<file path="src/rtl/mips_pkg.sv">
// Shared MIPS-style definitions used by the encoder and the decode stage.
package mips_pkg;

  localparam int REGISTERWIDTH = 5;

  typedef enum logic [5:0] {
    OP_ADD  = 6'h00, OP_ADDI = 6'h01, OP_SUB  = 6'h02, OP_SUBI = 6'h03,
    OP_MUL  = 6'h04, OP_MULI = 6'h05, OP_AND  = 6'h06, OP_ANDI = 6'h07,
    OP_OR   = 6'h08, OP_ORI  = 6'h09, OP_XOR  = 6'h0A, OP_XORI = 6'h0B,
    OP_LDW  = 6'h0C, OP_STW  = 6'h0D, OP_BZ   = 6'h0E, OP_BEQ  = 6'h0F,
    OP_JR   = 6'h10, OP_HALT = 6'h11
  } opcode_e;

  // Opcode class ranges (inclusive upper bounds; each class starts after the previous one).
  localparam logic [5:0] ARITH_HI  = 6'h05;
  localparam logic [5:0] LOGIC_LO  = 6'h06;
  localparam logic [5:0] LOGIC_HI  = 6'h0B;
  localparam logic [5:0] MEM_LO    = 6'h0C;
  localparam logic [5:0] MEM_HI    = 6'h0D;
  localparam logic [5:0] BRANCH_LO = 6'h0E;
  localparam logic [5:0] OP_MAX    = 6'h11;

  typedef enum logic {ST_RUN, ST_HALTED} enc_state_e;

  typedef struct packed {
    logic [5:0]               op;
    logic [REGISTERWIDTH-1:0] rs;
    logic [REGISTERWIDTH-1:0] rt;
    logic [REGISTERWIDTH-1:0] rd;
    logic [10:0]              pad;
  } r_instr_t;

  typedef struct packed {
    logic [5:0]               op;
    logic [REGISTERWIDTH-1:0] rs;
    logic [REGISTERWIDTH-1:0] rt;
    logic [15:0]              imm;
  } i_instr_t;

  typedef union packed {
    r_instr_t r;
    i_instr_t i;
  } instruct_u;

  // Build the 32-bit word for a legal opcode; the caller screens illegal ones.
  function automatic instruct_u encode(input logic [5:0] op,
                                       input logic [REGISTERWIDTH-1:0] rs,
                                       input logic [REGISTERWIDTH-1:0] rt,
                                       input logic [REGISTERWIDTH-1:0] rd,
                                       input logic [15:0] imm);
    instruct_u w;
    w = '0;
    case (op)
      OP_ADD, OP_SUB, OP_MUL, OP_AND, OP_OR, OP_XOR: begin
        w.r.op = op; w.r.rs = rs; w.r.rt = rt; w.r.rd = rd; w.r.pad = '0;
      end
      OP_BZ, OP_JR: begin
        w.i.op = op; w.i.rs = rs; w.i.rt = '0; w.i.imm = imm;
      end
      OP_HALT: begin
        w.i.op = op;
      end
      default: begin
        w.i.op = op; w.i.rs = rs; w.i.rt = rt; w.i.imm = imm;
      end
    endcase
    return w;
  endfunction

endpackage

</file>
<file path="src/rtl/mips_instr_encoder_if.sv">
// Field-bundle input, encoded-word output and status/counter bus of the encoder.
interface mips_instr_encoder_if;
  import mips_pkg::*;

  logic                     in_valid;
  logic                     in_ready;
  logic [5:0]               in_opcode;
  logic [REGISTERWIDTH-1:0] in_rs;
  logic [REGISTERWIDTH-1:0] in_rt;
  logic [REGISTERWIDTH-1:0] in_rd;
  logic [15:0]              in_imm;
  logic                     clear;
  logic                     out_valid;
  logic                     out_ready;
  logic [31:0]              out_instr;
  logic [31:0]              out_addr;
  logic                     illegal;
  logic                     halted;
  logic [31:0]              cnt_total;
  logic [31:0]              cnt_arith;
  logic [31:0]              cnt_logic;
  logic [31:0]              cnt_mem;
  logic [31:0]              cnt_branch;

  modport master (
    output in_valid, in_opcode, in_rs, in_rt, in_rd, in_imm, clear, out_ready,
    input  in_ready, out_valid, out_instr, out_addr, illegal, halted,
           cnt_total, cnt_arith, cnt_logic, cnt_mem, cnt_branch
  );

  modport slave (
    input  in_valid, in_opcode, in_rs, in_rt, in_rd, in_imm, clear, out_ready,
    output in_ready, out_valid, out_instr, out_addr, illegal, halted,
           cnt_total, cnt_arith, cnt_logic, cnt_mem, cnt_branch
  );
endinterface

</file>
<file path="src/rtl/mips_instr_encoder_enc_fifo.sv">
// Output queue holding {instruction, address} pairs; first-word-fall-through read.
module enc_fifo #(
  parameter int DEPTH = 4,
  parameter int W     = 64
) (
  input  logic         clk,
  input  logic         rst,
  input  logic         push_i,
  input  logic         pop_i,
  input  logic [W-1:0] wdata_i,
  output logic [W-1:0] rdata_o,
  output logic         full_o,
  output logic         empty_o
);
  localparam int AW = $clog2(DEPTH);

  logic [AW-1:0] wr_ptr_q;
  logic [AW-1:0] rd_ptr_q;
  logic [AW:0]   count_q;
  logic [W-1:0]  mem_q [DEPTH];
  logic          do_push;
  logic          do_pop;

  assign full_o  = (count_q == (AW+1)'(DEPTH));
  assign empty_o = (count_q == '0);
  assign do_push = push_i && !full_o;
  assign do_pop  = pop_i && !empty_o;
  assign rdata_o = mem_q[rd_ptr_q];

  // Pointer and occupancy tracking; simultaneous push/pop leaves occupancy unchanged.
  always_ff @(posedge clk or posedge rst) begin
    if (rst) begin
      wr_ptr_q <= '0;
      rd_ptr_q <= '0;
      count_q  <= '0;
    end else begin
      if (do_push) wr_ptr_q <= wr_ptr_q + 1'b1;
      if (do_pop)  rd_ptr_q <= rd_ptr_q + 1'b1;
      case ({do_push, do_pop})
        2'b10:   count_q <= count_q + 1'b1;
        2'b01:   count_q <= count_q - 1'b1;
        default: count_q <= count_q;
      endcase
    end
  end

  // Entry storage; contents are meaningless while empty so no reset is needed.
  always_ff @(posedge clk) begin
    if (do_push) mem_q[wr_ptr_q] <= wdata_i;
  end
endmodule

</file>
<file path="src/rtl/mips_instr_encoder.sv">
// Encodes MIPS-style field bundles into 32-bit words, tags each with a byte
// address and queues them; HALT stops intake until a clear restarts it.
module mips_instr_encoder
  import mips_pkg::*;
#(
  parameter int          DEPTH     = 4,
  parameter logic [31:0] BASE_ADDR = 32'h0
) (
  input  logic               clock,
  input  logic               reset,
  mips_instr_encoder_if.slave bus
);
  enc_state_e  state_q, state_d;
  logic [31:0] addr_q, addr_d;
  logic [31:0] cnt_total_q, cnt_total_d;
  logic [31:0] cnt_arith_q, cnt_arith_d;
  logic [31:0] cnt_logic_q, cnt_logic_d;
  logic [31:0] cnt_mem_q, cnt_mem_d;
  logic [31:0] cnt_branch_q, cnt_branch_d;
  logic        illegal_q;

  logic        in_ready_w;
  logic        halted_w;
  logic        fifo_full;
  logic        fifo_empty;
  logic [63:0] fifo_rdata;
  logic        accept;
  logic        legal;
  logic        push;
  logic        pop;
  logic        clear_en;
  instruct_u   enc_word;

  assign legal    = (bus.in_opcode <= OP_MAX);
  assign accept   = bus.in_valid && in_ready_w;
  assign push     = accept && legal;
  assign pop      = bus.out_valid && bus.out_ready;
  assign clear_en = (state_q == ST_HALTED) && bus.clear;
  assign enc_word = encode(bus.in_opcode, bus.in_rs, bus.in_rt, bus.in_rd, bus.in_imm);

  enc_fifo #(.DEPTH(DEPTH), .W(64)) u_fifo (
    .clk     (clock),
    .rst     (reset),
    .push_i  (push),
    .pop_i   (pop),
    .wdata_i ({enc_word, addr_q}),
    .rdata_o (fifo_rdata),
    .full_o  (fifo_full),
    .empty_o (fifo_empty)
  );

  // State register.
  always_ff @(posedge clock or posedge reset) begin
    if (reset) state_q <= ST_RUN;
    else       state_q <= state_d;
  end

  // Next state: HALT acceptance stops intake, clear in HALTED restarts it.
  always_comb begin
    state_d = state_q;
    case (state_q)
      ST_RUN:    if (push && (bus.in_opcode == OP_HALT)) state_d = ST_HALTED;
      ST_HALTED: if (bus.clear) state_d = ST_RUN;
      default:   state_d = ST_RUN;
    endcase
  end

  // State-derived outputs; in_ready never looks at out_ready.
  always_comb begin
    in_ready_w = (state_q == ST_RUN) && !fifo_full;
    halted_w   = (state_q == ST_HALTED) && fifo_empty;
  end

  // Address and class counters: cleared on restart, advanced on each legal push.
  always_comb begin
    addr_d       = addr_q;
    cnt_total_d  = cnt_total_q;
    cnt_arith_d  = cnt_arith_q;
    cnt_logic_d  = cnt_logic_q;
    cnt_mem_d    = cnt_mem_q;
    cnt_branch_d = cnt_branch_q;
    if (clear_en) begin
      addr_d       = BASE_ADDR;
      cnt_total_d  = '0;
      cnt_arith_d  = '0;
      cnt_logic_d  = '0;
      cnt_mem_d    = '0;
      cnt_branch_d = '0;
    end else if (push) begin
      addr_d      = addr_q + 32'd4;
      cnt_total_d = cnt_total_q + 32'd1;
      if (bus.in_opcode <= ARITH_HI)
        cnt_arith_d = cnt_arith_q + 32'd1;
      else if ((bus.in_opcode >= LOGIC_LO) && (bus.in_opcode <= LOGIC_HI))
        cnt_logic_d = cnt_logic_q + 32'd1;
      else if ((bus.in_opcode >= MEM_LO) && (bus.in_opcode <= MEM_HI))
        cnt_mem_d = cnt_mem_q + 32'd1;
      else if (bus.in_opcode >= BRANCH_LO)
        cnt_branch_d = cnt_branch_q + 32'd1;
    end
  end

  // Datapath registers plus the one-cycle illegal-opcode pulse.
  always_ff @(posedge clock or posedge reset) begin
    if (reset) begin
      addr_q       <= BASE_ADDR;
      cnt_total_q  <= '0;
      cnt_arith_q  <= '0;
      cnt_logic_q  <= '0;
      cnt_mem_q    <= '0;
      cnt_branch_q <= '0;
      illegal_q    <= 1'b0;
    end else begin
      addr_q       <= addr_d;
      cnt_total_q  <= cnt_total_d;
      cnt_arith_q  <= cnt_arith_d;
      cnt_logic_q  <= cnt_logic_d;
      cnt_mem_q    <= cnt_mem_d;
      cnt_branch_q <= cnt_branch_d;
      illegal_q    <= accept && !legal;
    end
  end

  assign bus.in_ready   = in_ready_w;
  assign bus.halted     = halted_w;
  assign bus.out_valid  = !fifo_empty;
  assign bus.out_instr  = fifo_rdata[63:32];
  assign bus.out_addr   = fifo_rdata[31:0];
  assign bus.illegal    = illegal_q;
  assign bus.cnt_total  = cnt_total_q;
  assign bus.cnt_arith  = cnt_arith_q;
  assign bus.cnt_logic  = cnt_logic_q;
  assign bus.cnt_mem    = cnt_mem_q;
  assign bus.cnt_branch = cnt_branch_q;
endmodule

</file>
<file path="src/flat_wrapper.sv">
// flat-port wrapper written by rule: the top's interface ports become plain ports
module mips_instr_encoder_flat import mips_pkg::*;
#(
  parameter int          DEPTH     = 4,
  parameter logic [31:0] BASE_ADDR = 32'h0
)
  (clock, reset, bus_in_valid, bus_in_opcode, bus_in_rs, bus_in_rt, bus_in_rd, bus_in_imm, bus_clear, bus_out_ready, bus_in_ready, bus_out_valid, bus_out_instr, bus_out_addr, bus_illegal, bus_halted, bus_cnt_total, bus_cnt_arith, bus_cnt_logic, bus_cnt_mem, bus_cnt_branch);
  mips_instr_encoder_if bus_i ();
  input  logic clock;
  input  logic reset;
  input wire logic [$bits(bus_i.in_valid)-1:0] bus_in_valid;
  input wire logic [$bits(bus_i.in_opcode)-1:0] bus_in_opcode;
  input wire logic [$bits(bus_i.in_rs)-1:0] bus_in_rs;
  input wire logic [$bits(bus_i.in_rt)-1:0] bus_in_rt;
  input wire logic [$bits(bus_i.in_rd)-1:0] bus_in_rd;
  input wire logic [$bits(bus_i.in_imm)-1:0] bus_in_imm;
  input wire logic [$bits(bus_i.clear)-1:0] bus_clear;
  input wire logic [$bits(bus_i.out_ready)-1:0] bus_out_ready;
  output wire logic [$bits(bus_i.in_ready)-1:0] bus_in_ready;
  output wire logic [$bits(bus_i.out_valid)-1:0] bus_out_valid;
  output wire logic [$bits(bus_i.out_instr)-1:0] bus_out_instr;
  output wire logic [$bits(bus_i.out_addr)-1:0] bus_out_addr;
  output wire logic [$bits(bus_i.illegal)-1:0] bus_illegal;
  output wire logic [$bits(bus_i.halted)-1:0] bus_halted;
  output wire logic [$bits(bus_i.cnt_total)-1:0] bus_cnt_total;
  output wire logic [$bits(bus_i.cnt_arith)-1:0] bus_cnt_arith;
  output wire logic [$bits(bus_i.cnt_logic)-1:0] bus_cnt_logic;
  output wire logic [$bits(bus_i.cnt_mem)-1:0] bus_cnt_mem;
  output wire logic [$bits(bus_i.cnt_branch)-1:0] bus_cnt_branch;
  assign bus_i.in_valid = bus_in_valid;
  assign bus_i.in_opcode = bus_in_opcode;
  assign bus_i.in_rs = bus_in_rs;
  assign bus_i.in_rt = bus_in_rt;
  assign bus_i.in_rd = bus_in_rd;
  assign bus_i.in_imm = bus_in_imm;
  assign bus_i.clear = bus_clear;
  assign bus_i.out_ready = bus_out_ready;
  assign bus_in_ready = bus_i.in_ready;
  assign bus_out_valid = bus_i.out_valid;
  assign bus_out_instr = bus_i.out_instr;
  assign bus_out_addr = bus_i.out_addr;
  assign bus_illegal = bus_i.illegal;
  assign bus_halted = bus_i.halted;
  assign bus_cnt_total = bus_i.cnt_total;
  assign bus_cnt_arith = bus_i.cnt_arith;
  assign bus_cnt_logic = bus_i.cnt_logic;
  assign bus_cnt_mem = bus_i.cnt_mem;
  assign bus_cnt_branch = bus_i.cnt_branch;
  mips_instr_encoder #(.DEPTH(DEPTH), .BASE_ADDR(BASE_ADDR)) u_core (.clock(clock), .reset(reset), .bus(bus_i));
endmodule
</file>
<file path="config.mk">
export PLATFORM = ihp-sg13g2
export DESIGN_NAME = mips_instr_encoder_flat
export DESIGN_NICKNAME = d
export VERILOG_FILES = /design/src/rtl/mips_pkg.sv /design/src/rtl/mips_instr_encoder_if.sv /design/src/rtl/mips_instr_encoder_enc_fifo.sv /design/src/rtl/mips_instr_encoder.sv /design/src/flat_wrapper.sv
export SDC_FILE = /design/constraint.sdc
export NUM_CORES = 1
export LEC_CHECK = 0
export ABC_AREA = 1
export BUFFER_PORTS_ARGS = -buffer_cell sg13g2_buf_2
export CAP_MARGIN = 40
export CORE_MARGIN = 24
export CORE_UTILIZATION = 55
export DETAILED_ROUTE_END_ITERATION = 6
export PLACE_DENSITY = 0.9
export REMOVE_ABC_BUFFERS = 1
export SYNTH_ARGS = -nofsm -noshare
export SYNTH_HDL_FRONTEND = slang
export SYNTH_SLANG_ARGS = --single-unit
</file>
<file path="constraint.sdc">
create_clock -name clock -period 6.4 [get_ports clock]
set_input_delay 0.32 -clock clock [delete_from_list [all_inputs] [get_ports clock]]
set_output_delay 0.32 -clock clock [all_outputs]
set_load 0.02 [all_outputs]
</file>
<file path="ihp-sg13g2_excerpts/config.mk">
# Some lines of ihp-sg13g2/config.mk
# A value set with ?= is a default, which the design's own settings replace.
export DONT_USE_CELLS += \
sg13g2_lgcp_1 \
sg13g2_sighold \
sg13g2_slgcp_1 \
sg13g2_dfrbp_2
export MIN_ROUTING_LAYER    ?= Metal2
export MAX_ROUTING_LAYER    ?= Metal5
</file>
<file path="ihp-sg13g2_excerpts/tech.lef">
# Some lines of ihp-sg13g2/lef/sg13g2_tech.lef
LAYER Metal1
  TYPE ROUTING ;
  DIRECTION HORIZONTAL ;
  PITCH 0.42 ;
  WIDTH 0.16 ;
END Metal1
LAYER Metal2
  TYPE ROUTING ;
  DIRECTION VERTICAL ;
  PITCH 0.48 ;
  WIDTH 0.20 ;
END Metal2
LAYER Metal3
  TYPE ROUTING ;
  DIRECTION HORIZONTAL ;
  PITCH 0.42 ;
  WIDTH 0.20 ;
END Metal3
LAYER Metal4
  TYPE ROUTING ;
  DIRECTION VERTICAL ;
  PITCH 0.48 ;
  WIDTH 0.20 ;
END Metal4
LAYER Metal5
  TYPE ROUTING ;
  DIRECTION HORIZONTAL ;
  PITCH 0.42 ;
  WIDTH 0.20 ;
END Metal5
# Some lines of ihp-sg13g2/lef/sg13g2_stdcell.lef
SITE CoreSite
  CLASS CORE ;
  SIZE 0.48 BY 3.78 ;
END CoreSite
</file>
<file path="ihp-sg13g2_excerpts/setRC.tcl">
# Some lines of ihp-sg13g2/setRC.tcl
# Resistance in kohm and capacitance in pF, per um of wire. Final timing uses extracted values instead.
set_layer_rc -layer Metal2 -resistance 2.53519E-03 -capacitance 1.69121E-04
set_layer_rc -layer Metal3 -resistance 1.54329E-03 -capacitance 1.82832E-04
set_layer_rc -layer Metal4 -resistance 6.31424E-04 -capacitance 1.66454E-04
set_layer_rc -layer Metal5 -resistance 6.84051E-04 -capacitance 8.57431E-05
set_wire_rc -signal -resistance 2.07259E-03 -capacitance 1.73072E-04
set_wire_rc -clock -resistance 2.48603E-03 -capacitance 1.44812E-04
</file>
<file path="ihp-sg13g2_excerpts/cells.lib">
/* Excerpt of the cell library that the flow read, with its values unchanged. It holds, for a
   selection of cell families, the type with the most instances after synthesis of the first run.
   Some cells of the worst setup path after synthesis of the first run are included. Delay tables
   are given for some arcs of that path, cut to the rows and columns near its slews and loads.
   Everything else is left out. */
/* ihp-sg13g2/lib/sg13g2_stdcell_typ_1p20V_25C.lib */
library (sg13g2_stdcell_typ_1p20V_25C) {
  delay_model : table_lookup;
  capacitive_load_unit (1,pf);
  leakage_power_unit : "1pW";
  time_unit : "1ns";
  voltage_unit : "1V";
  input_threshold_pct_fall : 50;
  input_threshold_pct_rise : 50;
  nom_temperature : 25;
  nom_voltage : 1.2;
  output_threshold_pct_fall : 50;
  output_threshold_pct_rise : 50;
  slew_lower_threshold_pct_fall : 20;
  slew_lower_threshold_pct_rise : 20;
  slew_upper_threshold_pct_fall : 80;
  slew_upper_threshold_pct_rise : 80;
  operating_conditions (sg13g2_stdcell_typ_1p20V_25C) {
    process : 1;
    temperature : 25;
    voltage : 1.2;
  }
  lu_table_template (TIMING_DELAY_7x7ds1) {
    variable_1 : input_net_transition;
    variable_2 : total_output_net_capacitance;
  }
  cell (sg13g2_a21oi_1) {
    area : 9.072;
    cell_leakage_power : 114.477;
    pin (Y) {
      direction : "output";
      function : "!((A1*A2)+B1)";
    }
    pin (A1) {
      direction : "input";
      capacitance : 0.00301392;
    }
    pin (A2) {
      direction : "input";
      capacitance : 0.00304949;
    }
    pin (B1) {
      direction : "input";
      capacitance : 0.00287829;
    }
  }
  cell (sg13g2_a21oi_2) {
    area : 14.5152;
    pin (Y) {
      direction : "output";
      function : "!((A1*A2)+B1)";
      timing () {
        related_pin : "A1";
        timing_sense : negative_unate;
        timing_type : combinational;
        cell_fall (TIMING_DELAY_7x7ds1) {
          index_1 ("0.0186, 0.0966");
          index_2 ("0.001, 0.0468");
          values ( \
            "0.0360945, 0.133629", \
            "0.0637239, 0.17566" \
          );
        }
      }
    }
    pin (A1) {
      direction : "input";
      capacitance : 0.00581304;
    }
    pin (A2) {
      direction : "input";
      capacitance : 0.00608028;
    }
    pin (B1) {
      direction : "input";
      capacitance : 0.00564011;
    }
  }
  cell (sg13g2_buf_8) {
    area : 23.5872;
    pin (X) {
      direction : "output";
      function : "A";
      timing () {
        related_pin : "A";
        timing_sense : positive_unate;
        timing_type : combinational;
        cell_fall (TIMING_DELAY_7x7ds1) {
          index_1 ("0.0186, 0.0966");
          index_2 ("0.001, 0.1872");
          values ( \
            "0.0630408, 0.128584", \
            "0.100198, 0.166951" \
          );
        }
      }
    }
    pin (A) {
      direction : "input";
      capacitance : 0.00856578;
    }
  }
  cell (sg13g2_dfrbpq_1) {
    area : 48.9888;
    cell_leakage_power : 510.516;
    pin (Q) {
      direction : "output";
      function : "IQ";
    }
    pin (CLK) {
      direction : "input";
      capacitance : 0.00276968;
    }
    pin (D) {
      direction : "input";
      capacitance : 0.00141962;
    }
    pin (RESET_B) {
      direction : "input";
      capacitance : 0.00508666;
    }
    ff (IQ,IQN) {
      clear : "RESET_B'";
      clocked_on : "CLK";
      next_state : "D";
    }
  }
  cell (sg13g2_nand2_1) {
    area : 7.2576;
    cell_leakage_power : 81.2456;
    pin (Y) {
      direction : "output";
      function : "!(A*B)";
    }
    pin (A) {
      direction : "input";
      capacitance : 0.00288593;
    }
    pin (B) {
      direction : "input";
      capacitance : 0.00297812;
    }
  }
  cell (sg13g2_nand3_1) {
    area : 9.072;
    pin (Y) {
      direction : "output";
      function : "!(A*B*C)";
      timing () {
        related_pin : "A";
        timing_sense : negative_unate;
        timing_type : combinational;
        cell_fall (TIMING_DELAY_7x7ds1) {
          index_1 ("0.0966, 0.174");
          index_2 ("0.001, 0.0234");
          values ( \
            "0.0694206, 0.217081", \
            "0.0856332, 0.252329" \
          );
        }
      }
    }
    pin (A) {
      direction : "input";
      capacitance : 0.00287977;
    }
    pin (B) {
      direction : "input";
      capacitance : 0.00300949;
    }
    pin (C) {
      direction : "input";
      capacitance : 0.00297917;
    }
  }
  cell (sg13g2_nor2b_2) {
    area : 12.7008;
    pin (Y) {
      direction : "output";
      function : "!(A+!B_N)";
      timing () {
        related_pin : "B_N";
        timing_sense : positive_unate;
        timing_type : combinational;
        cell_rise (TIMING_DELAY_7x7ds1) {
          index_1 ("0.0186, 0.0966, 0.174");
          index_2 ("0.001, 0.0468");
          values ( \
            "0.0785573, 0.213982", \
            "0.116584, 0.252127", \
            "0.14183, 0.278166" \
          );
        }
      }
    }
    pin (A) {
      direction : "input";
      capacitance : 0.00567165;
    }
    pin (B_N) {
      direction : "input";
      capacitance : 0.00268047;
    }
  }
  cell (sg13g2_o21ai_1) {
    area : 9.072;
    cell_leakage_power : 126.64;
    pin (Y) {
      direction : "output";
      function : "!((A1+A2)*B1)";
    }
    pin (A1) {
      direction : "input";
      capacitance : 0.00337155;
    }
    pin (A2) {
      direction : "input";
      capacitance : 0.0033406;
    }
    pin (B1) {
      direction : "input";
      capacitance : 0.00320963;
    }
  }
}
</file>
After elaboration in Yosys (flattened, before gate mapping)
Memories as Yosys holds them, arrays and structs flattened.
Cells that the tools add are included.
Operators by class
  $add $sub $neg: 10
  multiply operators: 0
  div/mod/pow operators: 0
  order comparisons: 7
  equality and inequality tests: 14
  shift-type cells: 0
  multiplexer cells: 29
  bitwise gates (word level): 1
  reductions and logical operators: 29
Operators by type and width (number)
  $mux W32: 22
  $add A32 B1 Y32 const B: 5
  $pmux W26 S3: 1
  $add A32 B3 Y32 const B: 1
  $eq A6 B4 Y1 const B: 3
  $eq A6 B3 Y1 const B: 2
  $eq A6 B5 Y1 const B: 2
  $ge A6 B4 Y1 const B: 2
  $le A6 B4 Y1 const B: 2
  $logic_and A1 B1 Y1: 12
  $reduce_bool A2 Y1: 6
  $eq A6 B2 Y1 const B: 1
  $ge A6 B3 Y1 const B: 1
  $le A6 B3 Y1 const B: 1
  $le A6 B5 Y1 const B: 1
  $logic_not A6 Y1: 1
  $ne A2 B1 Y1 const B: 3
  $pmux W3 S2: 1
  $reduce_or A6 Y1: 1
  $reduce_and A5 Y1: 1
  $add A2 B1 Y2 const B: 2
  $mux W1: 4
  $reduce_and A4 Y1: 1
  $add A3 B1 Y3 const B: 1
  11 further kinds: 13
Word-level totals
  flip-flop bits (word level): 201
  bits in latches: 0
  RAM bits: 256
  ROM bits: 0
  input port bits: 42
  output and inout bits: 228
  logic and storage cells: 102
  memories: 1
Memories
  u_core.u_fifo.mem_q: depth 4, width 64, read ports 1, clocked after memory_dff 0, wr ports 1, RTL line mips_instr_encoder_enc_fifo.sv:20  | logic [W-1:0] mem_q [DEPTH];

Longest topological paths before layout
Gate-level depths: netlist of the first run.
  depth after elaboration: 8
  depth in mapped cells: 20
  mapped depth without buffers: 18

By module
Synthesis of the first run repeated with hierarchy kept, for this count alone.
Unflattened totals
  cell total of the unflattened synthesis: 2458
  area total of the unflattened synthesis: 40088.5 sq um
Modules (own cells, without submodules)
  enc_fifo: instances 1, cells each 1302, area an instance 22757.4 sq um, sequential area each 12884.1 sq um
  mips_instr_encoder: instances 1, cells each 1156, area an instance 17331.1 sq um, sequential area each 9405.8 sq um

Worst setup path before layout of the first run
Ideal clock, no wire load.
  path kind: input to register
  from: input bus_in_opcode[2]
  to: register u_core.cnt_total_q[31] (netlist: u_core.bus.cnt_total[31])
  setup time: 0.120 ns
  data arrival time: 1.737 ns
  required time: 6.280 ns
  setup slack: 4.543 ns
  stages on the path: 14
  path buffers: 2
  path through: buf_8 nor2_2 a21oi_2 nor3_2 nand3_1 nor3_2 nand3_1 buf_4 nor3_2 nand3_1 nor3_2 nand2_2 nand2b_2 nor2b_2
Between the ends
  cells in the longest elaborated chain, start to end: 3
Ends and longest elaborated chain
  start, declared: RTL line flat_wrapper.sv:12  | input wire logic [$bits(bus_i.in_opcode)-1:0] bus_in_opcode;
  $le A6 B5 Y1: RTL line mips_instr_encoder.sv:34  | assign legal = (bus.in_opcode <= OP_MAX);
  $logic_and A1 B1 Y1: RTL line mips_instr_encoder.sv:36  | assign push = accept && legal;
  $reduce_bool A2 Y1 (no line)
  end signal, assigned: RTL line mips_instr_encoder.sv:115  | cnt_total_q <= cnt_total_d;
  end, declared: RTL line mips_instr_encoder.sv:15  | logic [31:0] cnt_total_q, cnt_total_d;
Every way passes these cells.
A chain may end at the register's enable or synchronous reset.

Final worst setup path of the first run
  from: register u_core.u_fifo.count_q[0]
  to: register u_core.cnt_logic_q[20] (netlist: u_core.bus.cnt_logic[20])
Between the ends
  cells in the longest elaborated chain, start to end: 7
Ends and longest elaborated chain
  start, declared: RTL line mips_instr_encoder_enc_fifo.sv:19  | logic [AW:0] count_q;
  start signal, assigned: RTL line mips_instr_encoder_enc_fifo.sv:40  | 2'b10: count_q <= count_q + 1'b1;
  start signal, assigned: RTL line mips_instr_encoder_enc_fifo.sv:41  | 2'b01: count_q <= count_q - 1'b1;
  start signal, assigned: RTL line mips_instr_encoder_enc_fifo.sv:42  | default: count_q <= count_q;
  $eq A3 B3 Y1: RTL line mips_instr_encoder_enc_fifo.sv:24  | assign full_o = (count_q == (AW+1)'(DEPTH));
  $logic_not A1 Y1: RTL line mips_instr_encoder.sv:70  | in_ready_w = (state_q == ST_RUN) && !fifo_full;
  $logic_and A1 B1 Y1: RTL line mips_instr_encoder.sv:70
  $logic_and A1 B1 Y1: RTL line mips_instr_encoder.sv:35  | assign accept = bus.in_valid && in_ready_w;
  $logic_and A1 B1 Y1: RTL line mips_instr_encoder.sv:36
  $reduce_bool A2 Y1 (no line)
  $reduce_and A3 Y1 (no line)
  end signal, assigned: RTL line mips_instr_encoder.sv:117  | cnt_logic_q <= cnt_logic_d;
  end, declared: RTL line mips_instr_encoder.sv:17  | logic [31:0] cnt_logic_q, cnt_logic_d;
Every way passes these cells.

Use of the excerpt's cells after synthesis of the first run
Cells by type
  nand2_1: number 491, area of all instances 3563.5 sq um
  dfrbpq_1: number 447, area of all instances 21898.0 sq um
  o21ai_1: number 262, area of all instances 2376.9 sq um
  a21oi_1: number 214, area of all instances 1941.4 sq um
  nand3_1: number 27, area of all instances 244.9 sq um
  buf_8: number 4, area of all instances 94.3 sq um
  nor2b_2: number 4, area of all instances 50.8 sq um
  a21oi_2: number 1, area of all instances 14.5 sq um
  types not in the excerpt (27): number 896, area of all instances 7280.4 sq um
  all cells: number 2346, area of all instances 37464.8 sq um

Slew, load and delay along the worst setup path after synthesis of the first run
Ideal clock, no wire load.
Launch
  path kind: input to register
  input arrival: 0.3200 ns
Arcs
  buf_8: timing arc A to X, transitions fall to fall, slew at the input 0.0000 ns, load capacitance 0.0144 pF, cell delay 0.0589 ns
  nor2_2: timing arc A to Y, transitions fall to rise, slew at the input 0.0204 ns, load capacitance 0.0087 pF, cell delay 0.0628 ns
  a21oi_2: timing arc A1 to Y, transitions rise to fall, slew at the input 0.0532 ns, load capacitance 0.0197 pF, cell delay 0.0909 ns
  nor3_2: timing arc B to Y, transitions fall to rise, slew at the input 0.0798 ns, load capacitance 0.0178 pF, cell delay 0.1602 ns
  nand3_1: timing arc A to Y, transitions rise to fall, slew at the input 0.1493 ns, load capacitance 0.0116 pF, cell delay 0.1562 ns
  nor3_2: timing arc C to Y, transitions fall to rise, slew at the input 0.1348 ns, load capacitance 0.0111 pF, cell delay 0.1254 ns
  nand3_1: timing arc A to Y, transitions rise to fall, slew at the input 0.1205 ns, load capacitance 0.0036 pF, cell delay 0.0919 ns
  buf_4: timing arc A to X, transitions fall to fall, slew at the input 0.0712 ns, load capacitance 0.0196 pF, cell delay 0.1007 ns
  nor3_2: timing arc C to Y, transitions fall to rise, slew at the input 0.0316 ns, load capacitance 0.0115 pF, cell delay 0.0978 ns
  nand3_1: timing arc A to Y, transitions rise to fall, slew at the input 0.1086 ns, load capacitance 0.0111 pF, cell delay 0.1396 ns
  nor3_2: timing arc C to Y, transitions fall to rise, slew at the input 0.1245 ns, load capacitance 0.0146 pF, cell delay 0.1398 ns
  nand2_2: timing arc A to Y, transitions rise to fall, slew at the input 0.1391 ns, load capacitance 0.0084 pF, cell delay 0.0768 ns
  nand2b_2: timing arc B to Y, transitions fall to rise, slew at the input 0.0573 ns, load capacitance 0.0027 pF, cell delay 0.0323 ns
  nor2b_2: timing arc B_N to Y, transitions rise to rise, slew at the input 0.0272 ns, load capacitance 0.0014 pF, cell delay 0.0840 ns
At the end point
  data arrival time: 1.7371 ns
  required time: 6.2805 ns
  setup slack: 4.5434 ns

==> metrics, run 1 <==
outcome complete, no violations; Antenna diodes 0; hold depth 3; dpl cells 2903; Crit. End Element register; Yosys reg bits 447; Ys Warns 1; CTS resizes 0; Seq pwr share 55.6%; share of power burned in combinational logic 20.1%; via count 18300; CTS Buf Count 65; largest family of logic cells by synthesized area simple AND/OR/NAND/NOR gates; # DRC 0; Final setup viols 0; VDD IR max 4.78 mV; worst reg2reg endpoint u_core.bus.cnt_logic[20]; Max-Cap Viols 0; Worst Setup Path Type reg -> reg; R2R Path Start u_core.u_fifo.count_q[0]; Tap Count 0; worst reg-to-reg path cell count 15; Pins Over Slew Limit 0; Metal3 usage 17.3%; Distinct cells, synth 35; power per standard cell area 197 mW/mm^2; Total GRT Usage 10.9%; Setup Skew 0.00874 ns; GR Metal2 Demand/Resource 26.8%; Final Non-Filler Cells 2969; Reg clk slew, reported paths 0.03 ns; pins over their fanout limit 0; Pint 0.00658 W; Core ar. 0.0670 mm^2; setup bufs post-CTS 0; First-pass DRT Iterations 7; Mapped Area 0.0375 mm^2; Final Hold Fails 0; commonest non-fill, non-tap cells in the layout nand2_1 (491), dfrbpq_1 (447), buf_2 (267), o21ai_1 (262), tiehi (248); Required @ worst endpoint 6.62 ns; Simple-Gate Fraction of Synth Area 21.0%; Final TNS setup 0 ns; Die Wd 309 um; CTS sink count 447; average footprint of a synthesized cell 16.0 um^2; Worst slew margin 75.6%; Die ar. 0.0955 mm^2; worst-margin pin slew 0.611 ns; WP data arrival 2.84 ns; routed vias/inst 6.16; CP Launch Type register; Die H 309 um; area grow syn2layout 19.2%; final period utilization 41.0%; Leakage 1690 nW; mux cell area share after synthesis 0%; Post-DP HPWL 64100 um; crit path time final 2.62 ns; Root Buffer buf_8; CTS Buffer Depth 3; placer's final routability congestion estimate 0.593; XOR/XNOR Fraction of Synth Area 0.310%; CTS tree done; HP Class in -> reg; Top FF cell, synth dfrbpq_1; clock power share 24.3%; worst skew pair latency 0.34 ns; H-tree depth 3; Compound-Gate Fraction of Synth Area 14.0%; final net count 3012; reg2reg setup slack 3.78 ns; critical path fanouts, max 8; vias in the first global route 18100; WHS Endpoint u_core.u_fifo.mem_q[0][36]; WL per Instance 27.3 um; fmax 0.381 GHz; largest net degree at the start of global routing 9; Mapped Cells 2346; IO buf count 267; Hold Startpoint bus_in_imm[4]; grt ovf 0; DR iter-0 viols 1227; layout cell share with drive strength beyond 1 12.3%; Post-Route WL 81200 um; net switching power 0.00220 W; first-pass GRT wire length 125000 um; ANT nets after route 0; Net Sw Frac 25.1%; RSZ-0062 raised after global routing no; cts hold-fix bufs 0; register area share after synthesis 58.4%; I/O pin total 270; GRT busiest layer Metal2; row cnt 68; Initial Util 55.9%; initial antenna violation count 0; most common cell after layout, fill and taps aside nand2_1; routing usage on Metal4 0.377%
[state kept, by name, indices dropped and copies added (netlist names)]
signal / count
u_core.state_q: 1
u_core.u_fifo.count_q: 3
u_core.bus.illegal: 1
u_core.bus.cnt_branch: 32
u_core.bus.cnt_arith: 32
u_core.bus.cnt_mem: 32
u_core.addr_q: 30
u_core.u_fifo.rd_ptr_q: 2
u_core.u_fifo.mem_q: 248
u_core.bus.cnt_logic: 32
u_core.u_fifo.wr_ptr_q: 2
u_core.bus.cnt_total: 32
[routing by layer]
layer	share of wire, %	routed length [um]
Metal5	0.19	155
Metal2	50	40700
Metal3	45	36400
Metal4	4.7	3850
[power by group through the flow]
| stage | registers, W | clock network (W) | logic [W] |
|---|---|---|---|
| final | 0.00488 | 0.00213 | 0.00177 |
| after global routing | 0.00492 | 0.00223 | 0.00196 |
| after CTS | 0.00488 | 0.00214 | 0.00177 |
| after detailed placement | 0.00490 | 0 | 0.00175 |
| after global placement | 0.00487 | 0 | 0.00168 |
| after floorplan | 0.00494 | 0 | 0.000950 |
[final cells by class]
| class | instances | area, um^2 |
|---|---|---|
| tie | 250 | 1810 |
| multi-input combinational | 1544 | 13200 |
| fill | 3045 | 22300 |
| inverter | 196 | 1080 |
| clock inverter | 1 | 5.44 |
| sequential | 447 | 21900 |
| timing repair buffer | 466 | 3870 |
| clock buffer | 65 | 2750 |
[worst max-delay path by stage]
stage,from,end,slack (ns),cells after the start
floorplan,reset,u_core.addr_q[10],2.50,1
global placement,bus_in_valid,u_core.bus.cnt_logic[20],3.97,14
detailed placement,bus_in_valid,u_core.bus.cnt_logic[20],3.78,14
CTS,u_core.u_fifo.count_q[0],u_core.bus.cnt_logic[20],3.80,15
global route,u_core.u_fifo.count_q[1],u_core.bus.cnt_logic[20],3.49,15
finish,u_core.u_fifo.count_q[0],u_core.bus.cnt_logic[20],3.78,15
[per-stage QoR]
step | hold slack [ns] | util, % | instance area, um^2 | setup slack [ns] | power, W
CTS | 0.184 | 66.6 | 44700 | 3.80 | 0.00879
global placement | 0.267 | 62.5 | 41900 | 3.97 | 0.00656
floorplan | 0.257 | - | 38000 | 2.50 | 0.00589
global route | 0.183 | 66.6 | 44700 | 3.49 | 0.00911
detailed placement | 0.271 | 62.5 | 41900 | 3.78 | 0.00665
finish | 0.215 | 66.6 | 44700 | 3.78 | 0.00878
[cell usage after synthesis (11+ instances only)]
cell	count	area [um^2]
and3_1	11	140
a22oi_1	68	738
buf_1	145	1050
nor2_1	199	1440
nand4_1	26	283
nor3_1	148	1340
a221oi_1	11	160
nand2_1	491	3560
dfrbpq_1	447	21900
inv_1	189	1030
o21ai_1	262	2380
nand3_1	27	245
nor2b_1	22	200
a21oi_1	214	1940
[critical path: stages (launching register included)]
cell and delay (ns):
dfrbpq_1 0.21, nor2_2 0.06, nand2_2 0.04, nand3_1 0.25, nor2_1 0.19, inv_2 0.07, buf_1 0.16, nor3_1 0.50
nand2_1 0.17, nor2b_1 0.14, nand2_1 0.10, nor2b_1 0.10, nand2b_1 0.13, nor3_1 0.16, nand2b_1 0.12, and3_1 0.11
[cell families (layout without fill, tap and decap cells)]
family          after synthesis  in the layout
compound gates              558            558
xor+xnor                      8              8
buf+inv                     353            728
flops                       447            447
other cells                   2            250
simple gates                978            978
No activity file was read; power rests on OpenSTA's default activity.
==> run 2, diff against run 1 <==
--- a/config.mk
+++ b/config.mk
@@ -5,13 +5,13 @@
 export SDC_FILE = /design/constraint.sdc
 export NUM_CORES = 1
 export LEC_CHECK = 0
-export ABC_AREA = 1
+export ABC_AREA = 0
 export BUFFER_PORTS_ARGS = -buffer_cell sg13g2_buf_2
 export CAP_MARGIN = 40
 export CORE_MARGIN = 24
 export CORE_UTILIZATION = 55
 export DETAILED_ROUTE_END_ITERATION = 6
-export PLACE_DENSITY = 0.9
+export PLACE_DENSITY = 0.89
 export REMOVE_ABC_BUFFERS = 1
 export SYNTH_ARGS = -nofsm -noshare
 export SYNTH_HDL_FRONTEND = slang
==> constraint.sdc (replaced) <==
create_clock -name clock -period 2.6 [get_ports clock]
set_input_delay 0.13 -clock clock [delete_from_list [all_inputs] [get_ports clock]]
set_output_delay 0.13 -clock clock [all_outputs]
set_load 0.02 [all_outputs]
==> metrics, run 2 <==
outcome complete, no violations; total power 0.0210 W (+140%); VDD IR max 11.6 mV (+140%); Root Buffer buf_8; Sequential Area 0.0219 mm^2 (unchanged); Tap Count 0 (unchanged); Post-DP HPWL 60800 um (-5.0%); CP max-delay cell nor2_1; critical path fanouts, max 8 (unchanged); average footprint of a synthesized cell 21.2 um^2 (+33%); Mapped Cells 1877 (-20%); mux cell area share after synthesis 15.7% (+16 points); CP cell instances dlygate4sd3_1, buf_2, nor3_2, nor2b_1, nor3_2, nand2_1, nor2_1, buf_2, mux2_1; final period utilization 83.4%; setup bufs post-CTS 0 (unchanged); Die ar. 0.100 mm^2 (+5.1%); row cnt 70 (+2.9%); CTS Buffer Depth 3 (unchanged); Reg clk slew, reported paths 0.03 ns (about the same); Top FF cell, synth dfrbpq_1; CP peak stage delay 0.42 ns (-0.08 ns); I/O pin total 270 (unchanged); register area share after synthesis 55.1% (-3.3 points); multi-input logic area 0.0150 mm^2 (+14%); placer's final routability congestion estimate 0.589 (-0.74%); routed vias/inst 6.34 (+3.0%); H-tree depth 3 (unchanged); Bufs and invs on worst path 3 (+1); crit path time final 2.17 ns; reg2reg setup slack 0.49 ns (-3.29 ns); Mapped Area 0.0397 mm^2 (+6.0%); Worst Setup Path Type in -> reg; Antenna diodes 0 (unchanged); # fillers 3076 (+1.0%); area grow syn2layout 14.6%; Required @ worst endpoint 2.82 ns (-3.80 ns); Final Non-Filler Cells 2401 (-19%); R2R Path Start u_core.addr_q[7]; Final setup viols 0 (unchanged); RSZ-0062 raised after global routing no; # DRC 0 (unchanged); initial antenna violation count 0 (unchanged); Total GRT Usage 10.2% (-0.70 points); First-pass DRT Iterations 5 (-2); GR Metal2 Demand/Resource 25.6% (-1.2 points); Worst slew margin 72.0% (-3.6 points); layout cell share with drive strength beyond 1 15.0% (+2.7 points); pins over their fanout limit 0 (unchanged); most common cell after layout, fill and taps aside dfrbpq_1; largest net degree at the start of global routing 9 (unchanged); Initial Util 56.0% (about the same); routing usage on Metal4 0.269% (-0.11 points); Crit. End Element register; ANT nets after route 0 (unchanged); commonest non-fill, non-tap cells in the layout dfrbpq_1 (447), buf_2 (278), tiehi (248), mux2_1 (214), nor2_1 (190); Compound-Gate Fraction of Synth Area 2.38% (-12 points); vias in the first global route 15800 (-13%); Pins Over Slew Limit 0 (unchanged); HP Class in -> reg; crit-path leading delay family simple AND/OR/NAND/NOR gates; Max-Cap Viols 0 (unchanged); grt ovf 0 (unchanged); count leader, synth dfrbpq_1; WL per Instance 33.2 um (+21%); Die H 317 um (+2.5%); leading area contributor after synthesis dfrbpq_1; Die Wd 317 um (+2.5%); Final Hold Fails 0 (unchanged); GRT busiest layer Metal2; CP Launch Type primary input; Distinct cells, synth 36 (+2.9%); Post-Route WL 79800 um (-1.8%); worst-margin pin slew 0.702 ns (+0.0908 ns); fmax 0.461 GHz; Simple-Gate Fraction of Synth Area 14.1% (-6.8 points); Top reg by flops u_core.u_fifo.mem_q; Metal3 usage 15.8% (-1.5 points); WHS Endpoint u_core.u_fifo.mem_q[1][58]; Yosys reg bits 447 (unchanged); WP data arrival 2.39 ns (-0.45 ns); hold depth 2 (-1); power per standard cell area 462 mW/mm^2 (+130%); IO buf count 267 (unchanged); worst skew pair latency 0.35 ns (about the same); first-pass GRT wire length 119000 um (-4.2%); Setup Skew 0.00940 ns (+0.000656 ns); top cell type's share of synthesized area 55.1% (-3.3 points); CTS Buf Count 65 (unchanged); largest family of logic cells by synthesized area multiplexers; CTS sink count 447 (unchanged); max reg flops 248 (unchanged); main area contributors after synthesis dfrbpq_1 (55%), mux2_1 (9.8%), mux4_1 (5.9%); dpl cells 2331 (-20%); DR iter-0 viols 861 (-30%); Ys Warns 1 (unchanged); via count 15200 (-17%); worst reg2reg endpoint u_core.addr_q[30]; XOR/XNOR Fraction of Synth Area 5.59% (+5.3 points); worst reg-to-reg path cell count 6 (-9); top cells by count, synth dfrbpq_1 (447), mux2_1 (214), nor2_1 (190), buf_1 (105), xnor2_1 (98); Leakage 1940 nW (+15%); Core ar. 0.0710 mm^2 (+6.0%); CTS tree done; Hold Startpoint bus_in_opcode[0]; final net count 2444 (-19%)
-- run 2: worst max path at each step --
stage | startpoint | endpoint | slack, ns | cells after the start
2_1_floorplan | bus_in_opcode[5] | u_core.u_fifo.mem_q[0][10] | -1.49 | 5
3_3_place_gp | bus_in_opcode[5] | u_core.u_fifo.mem_q[1][42] | 0.54 | 8
3_5_place_dp | bus_in_opcode[5] | u_core.u_fifo.mem_q[1][52] | 0.50 | 8
4_1_cts | bus_in_opcode[1] | u_core.u_fifo.mem_q[1][56] | 0.49 | 9
5_1_grt | u_core.addr_q[7] | u_core.addr_q[30] | 0.30 | 6
6_report | bus_in_opcode[1] | u_core.u_fifo.mem_q[1][56] | 0.43 | 9
-- run 2: through the flow --
stage / hold WS (ns) / utilization [%] / area [um^2] / setup WS (ns) / setup TNS (ns)
final: 0.0428 / 64.1 / 45500 / 0.433 / 0
after global routing: 0.0223 / 64.1 / 45500 / 0.297 / 0
after CTS: 0.00944 / 64.1 / 45500 / 0.490 / 0
after detailed placement: 0.276 / 60.2 / 42700 / 0.496 / 0
after global placement: 0.266 / 60.2 / 42700 / 0.541 / 0
after floorplan: 0.212 / - / 39000 / -1.49 / -512.96
-- run 2: logic make-up (layout without fill, tap and decap cells) --
group	Yosys count	count (layout)
AND/OR/NAND/NOR	617	617
flip-flops	447	447
buffers and inverters	281	557
multiplexers	276	276
XOR/XNOR	153	153
AO/OA/AOI/OAI	101	101
other	2	250
-- run 2: routing by layer --
layer,share of wire [%],wire (um)
Metal5,0.043,34
Metal2,53,42500
Metal3,44,35000
Metal4,2.7,2180
-- run 2: what timing repair did --
| action | CTS | global route |
|---|---|---|
| resized for setup | 0 | 0 |
| endpoints found under the hold margin | 4 | 0 |
| hold buffers | 4 | 0 |
-- run 2: layout make-up --
| type | count | share of cell area [%] |
|---|---|---|
| multi-input cells | 1147 | 33.0 |
| clock inverters | 1 | 0.0120 |
| flip-flops and latches | 447 | 48.1 |
| inverters | 51 | 0.610 |
| repair buffers | 440 | 8.25 |
| tie cells | 250 | 3.98 |
| clock buffers | 65 | 6.05 |
-- run 2: where the power goes --
part / internal [W] / switching [W] / total [W]
registers: 0.0111 / 0.000650 / 0.0118
clock network: 0.00336 / 0.00192 / 0.00528
logic: 0.00219 / 0.00179 / 0.00397
total: 0.0167 / 0.00436 / 0.0210
-- run 2: worst reg2reg max path, stage by stage (launching register included) --
cell and delay [ns]:
dfrbpq_1 0.29, nand4_1 0.34, nor4_1 0.40, nand4_1 0.45
nor4_1 0.29, xnor2_1 0.18, nor2_1 0.06
==> run 3, diff against run 2 <==
==> constraint.sdc (replaced) <==
create_clock -name clock -period 2.15 [get_ports clock]
set_input_delay 0.1075 -clock clock [delete_from_list [all_inputs] [get_ports clock]]
set_output_delay 0.1075 -clock clock [all_outputs]
set_load 0.02 [all_outputs]
==> metrics, run 3 (synthesis gave the netlist of run 2 again) <==
Metal3 usage 15.9% (+0.11 points); vias in the first global route 15900 (+0.63%); Antenna diodes 0 (unchanged); GRT busiest layer Metal2; Worst slew margin 77.9% (+5.8 points); CTS sink count 447 (unchanged); Final Hold Fails 0 (unchanged); DR iter-0 viols 776 (-9.9%); dpl cells 2356 (+1.1%); Leakage 1910 nW (-1.7%); reg2reg setup slack 0.14 ns (-0.35 ns); placer's final routability congestion estimate 0.584 (-0.70%); Tap Count 0 (unchanged); Place WS 0.111 ns (-0.385 ns); final net count 2476 (+1.3%); most common cell after layout, fill and taps aside dfrbpq_1; First-pass DRT Iterations 5 (unchanged); CTS Buf Count 65 (unchanged); HP Class in -> reg; Core ar. 0.0710 mm^2 (unchanged); worst skew pair latency 0.35 ns (about the same); CP peak stage delay 0.39 ns (-0.03 ns); Die H 317 um (unchanged); initial antenna violation count 0 (unchanged); final instance area 0.0460 mm^2 (+0.94%); power per standard cell area 554 mW/mm^2 (+20%); R2R Path Start u_core.u_fifo.count_q[1]; hold depth 3 (+1); layout cell share with drive strength beyond 1 16.0% (+0.95 points); Required @ worst endpoint 2.37 ns (-0.45 ns); pins over their fanout limit 0 (unchanged); fmax 0.488 GHz; Final Non-Filler Cells 2433 (+1.3%); routing usage on Metal4 0.00427% (-0.26 points); CP Launch Type primary input; Top reg by flops u_core.u_fifo.mem_q; Crit. End Element register; CTS Buffer Depth 3 (unchanged); RSZ-0062 raised after global routing no; Placed Area 0.0431 mm^2 (+0.81%); commonest non-fill, non-tap cells in the layout dfrbpq_1 (447), buf_2 (294), tiehi (248), mux2_1 (214), nor2_1 (190); crit path time final 2.05 ns; max reg flops 248 (unchanged); worst reg-to-reg path cell count 7 (+1); # DRC 0 (unchanged); CP max-delay cell dlygate4sd3_1; Total GRT Usage 10.2% (+0.024 points); Hold Startpoint bus_in_imm[1]; worst-margin pin slew 0.555 ns (-0.146 ns); ANT nets after route 0 (unchanged); grt ovf 0 (unchanged); Die ar. 0.100 mm^2 (unchanged); worst reg2reg endpoint u_core.u_fifo.mem_q[1][50]; Setup Skew 0.0126 ns (+0.00317 ns); Pins Over Slew Limit 0 (unchanged); # fillers 3089 (+0.42%); Initial Util 56.0% (unchanged); WP data arrival 2.26 ns (-0.13 ns); setup ws final 0.102 ns (-0.330 ns); routed vias/inst 6.28 (-0.95%); Final setup viols 0 (unchanged); CP cell instances dlygate4sd3_1, buf_2, nor3_2, nor2b_1, nor3_2, nand2_1, nor2_1, buf_1, mux2_1; Die Wd 317 um (unchanged); critical path fanouts, max 8 (unchanged); Sequential Area 0.0219 mm^2 (unchanged); via count 15300 (+0.37%); final period utilization 95.2%; GR Metal2 Demand/Resource 25.8% (+0.23 points); Post-Route WL 79600 um (-0.20%); Hold Slack 0.0665 ns (+0.0237 ns); WHS Endpoint u_core.u_fifo.mem_q[1][33]; CTS tree done; CTS resizes 0 (unchanged); Root Buffer buf_8; most used cell along the critical path nor3_2; Max-Cap Viols 0 (unchanged); Reg clk slew, reported paths 0.03 ns (about the same); WL per Instance 32.7 um (-1.5%); outcome complete, no violations; VDD IR max 16.9 mV (+45%); Final Util 64.7% (+0.61 points); H-tree depth 3 (unchanged); row cnt 70 (unchanged); largest net degree at the start of global routing 9 (unchanged); first-pass GRT wire length 120000 um (+0.46%); area grow syn2layout 15.7%; multi-input logic area 0.0150 mm^2 (unchanged); I/O pin total 270 (unchanged); Worst Setup Path Type in -> reg; IO buf count 267 (unchanged); Post-DP HPWL 60700 um (-0.23%)
-- run 3: cell count changes in the layout (fill, tap and decap cells not counted), sizes merged --
cell	delta
buf	+30
dlygate4sd3	+2
-- run 3: timing repair --
action / CTS / global route
setup buffers: 0 / 5
endpoints found under the setup margin: 0 / 4
hold buffers: 6 / 0
hold endpoints to repair: 11 / 0
-- run 3: worst max-delay path: cells and delay by family --
family / cells / cell delay (ns)
mux: 1 / 0.21
simple gates: 5 / 1.16
buf+inv: 3 / 0.78
-- run 3: how the worst max path moves through the flow --
stage | startpoint | endpoint | depth (start not counted)
after floorplan | u_core.u_fifo.count_q[0] | u_core.u_fifo.mem_q[0][10] | 5
after global placement | u_core.addr_q[7] | u_core.addr_q[30] | 7
after detailed placement | u_core.addr_q[7] | u_core.addr_q[30] | 7
after CTS | u_core.addr_q[7] | u_core.addr_q[30] | 7
after global routing | u_core.u_fifo.count_q[1] | u_core.u_fifo.mem_q[1][56] | 7
final | bus_in_opcode[1] | u_core.u_fifo.mem_q[1][50] | 9
-- run 3: metal layers --
layer   wire (um)  up-vias
Metal1          -     7708
Metal2      42700     7183
Metal3      34900      380
Metal4       1990        7
Metal5         50        -
-- run 3: report_power, final --
part           internal, W  switching, W
Combinational      0.00269       0.00216
Clock              0.00407       0.00233
Sequential          0.0135      0.000764
-- run 3: cell type report --
cell class	count	area share [%]
clock inverter	1	0.0118
multi-input combinational	1147	32.7
timing repair buffer	472	9.11
inverter	51	0.604
clock buffer	65	5.99
sequential	447	47.6
tie	250	3.95
-- run 3: stage by stage --
| step | power [W] | setup TNS (ns) |
|---|---|---|
| 2_1_floorplan | 0.0180 | -757.84 |
| 3_3_place_gp | 0.0189 | 0 |
| 3_5_place_dp | 0.0191 | 0 |
| 5_1_grt | 0.0262 | 0 |
| 4_1_cts | 0.0255 | 0 |
| 6_report | 0.0255 | 0 |
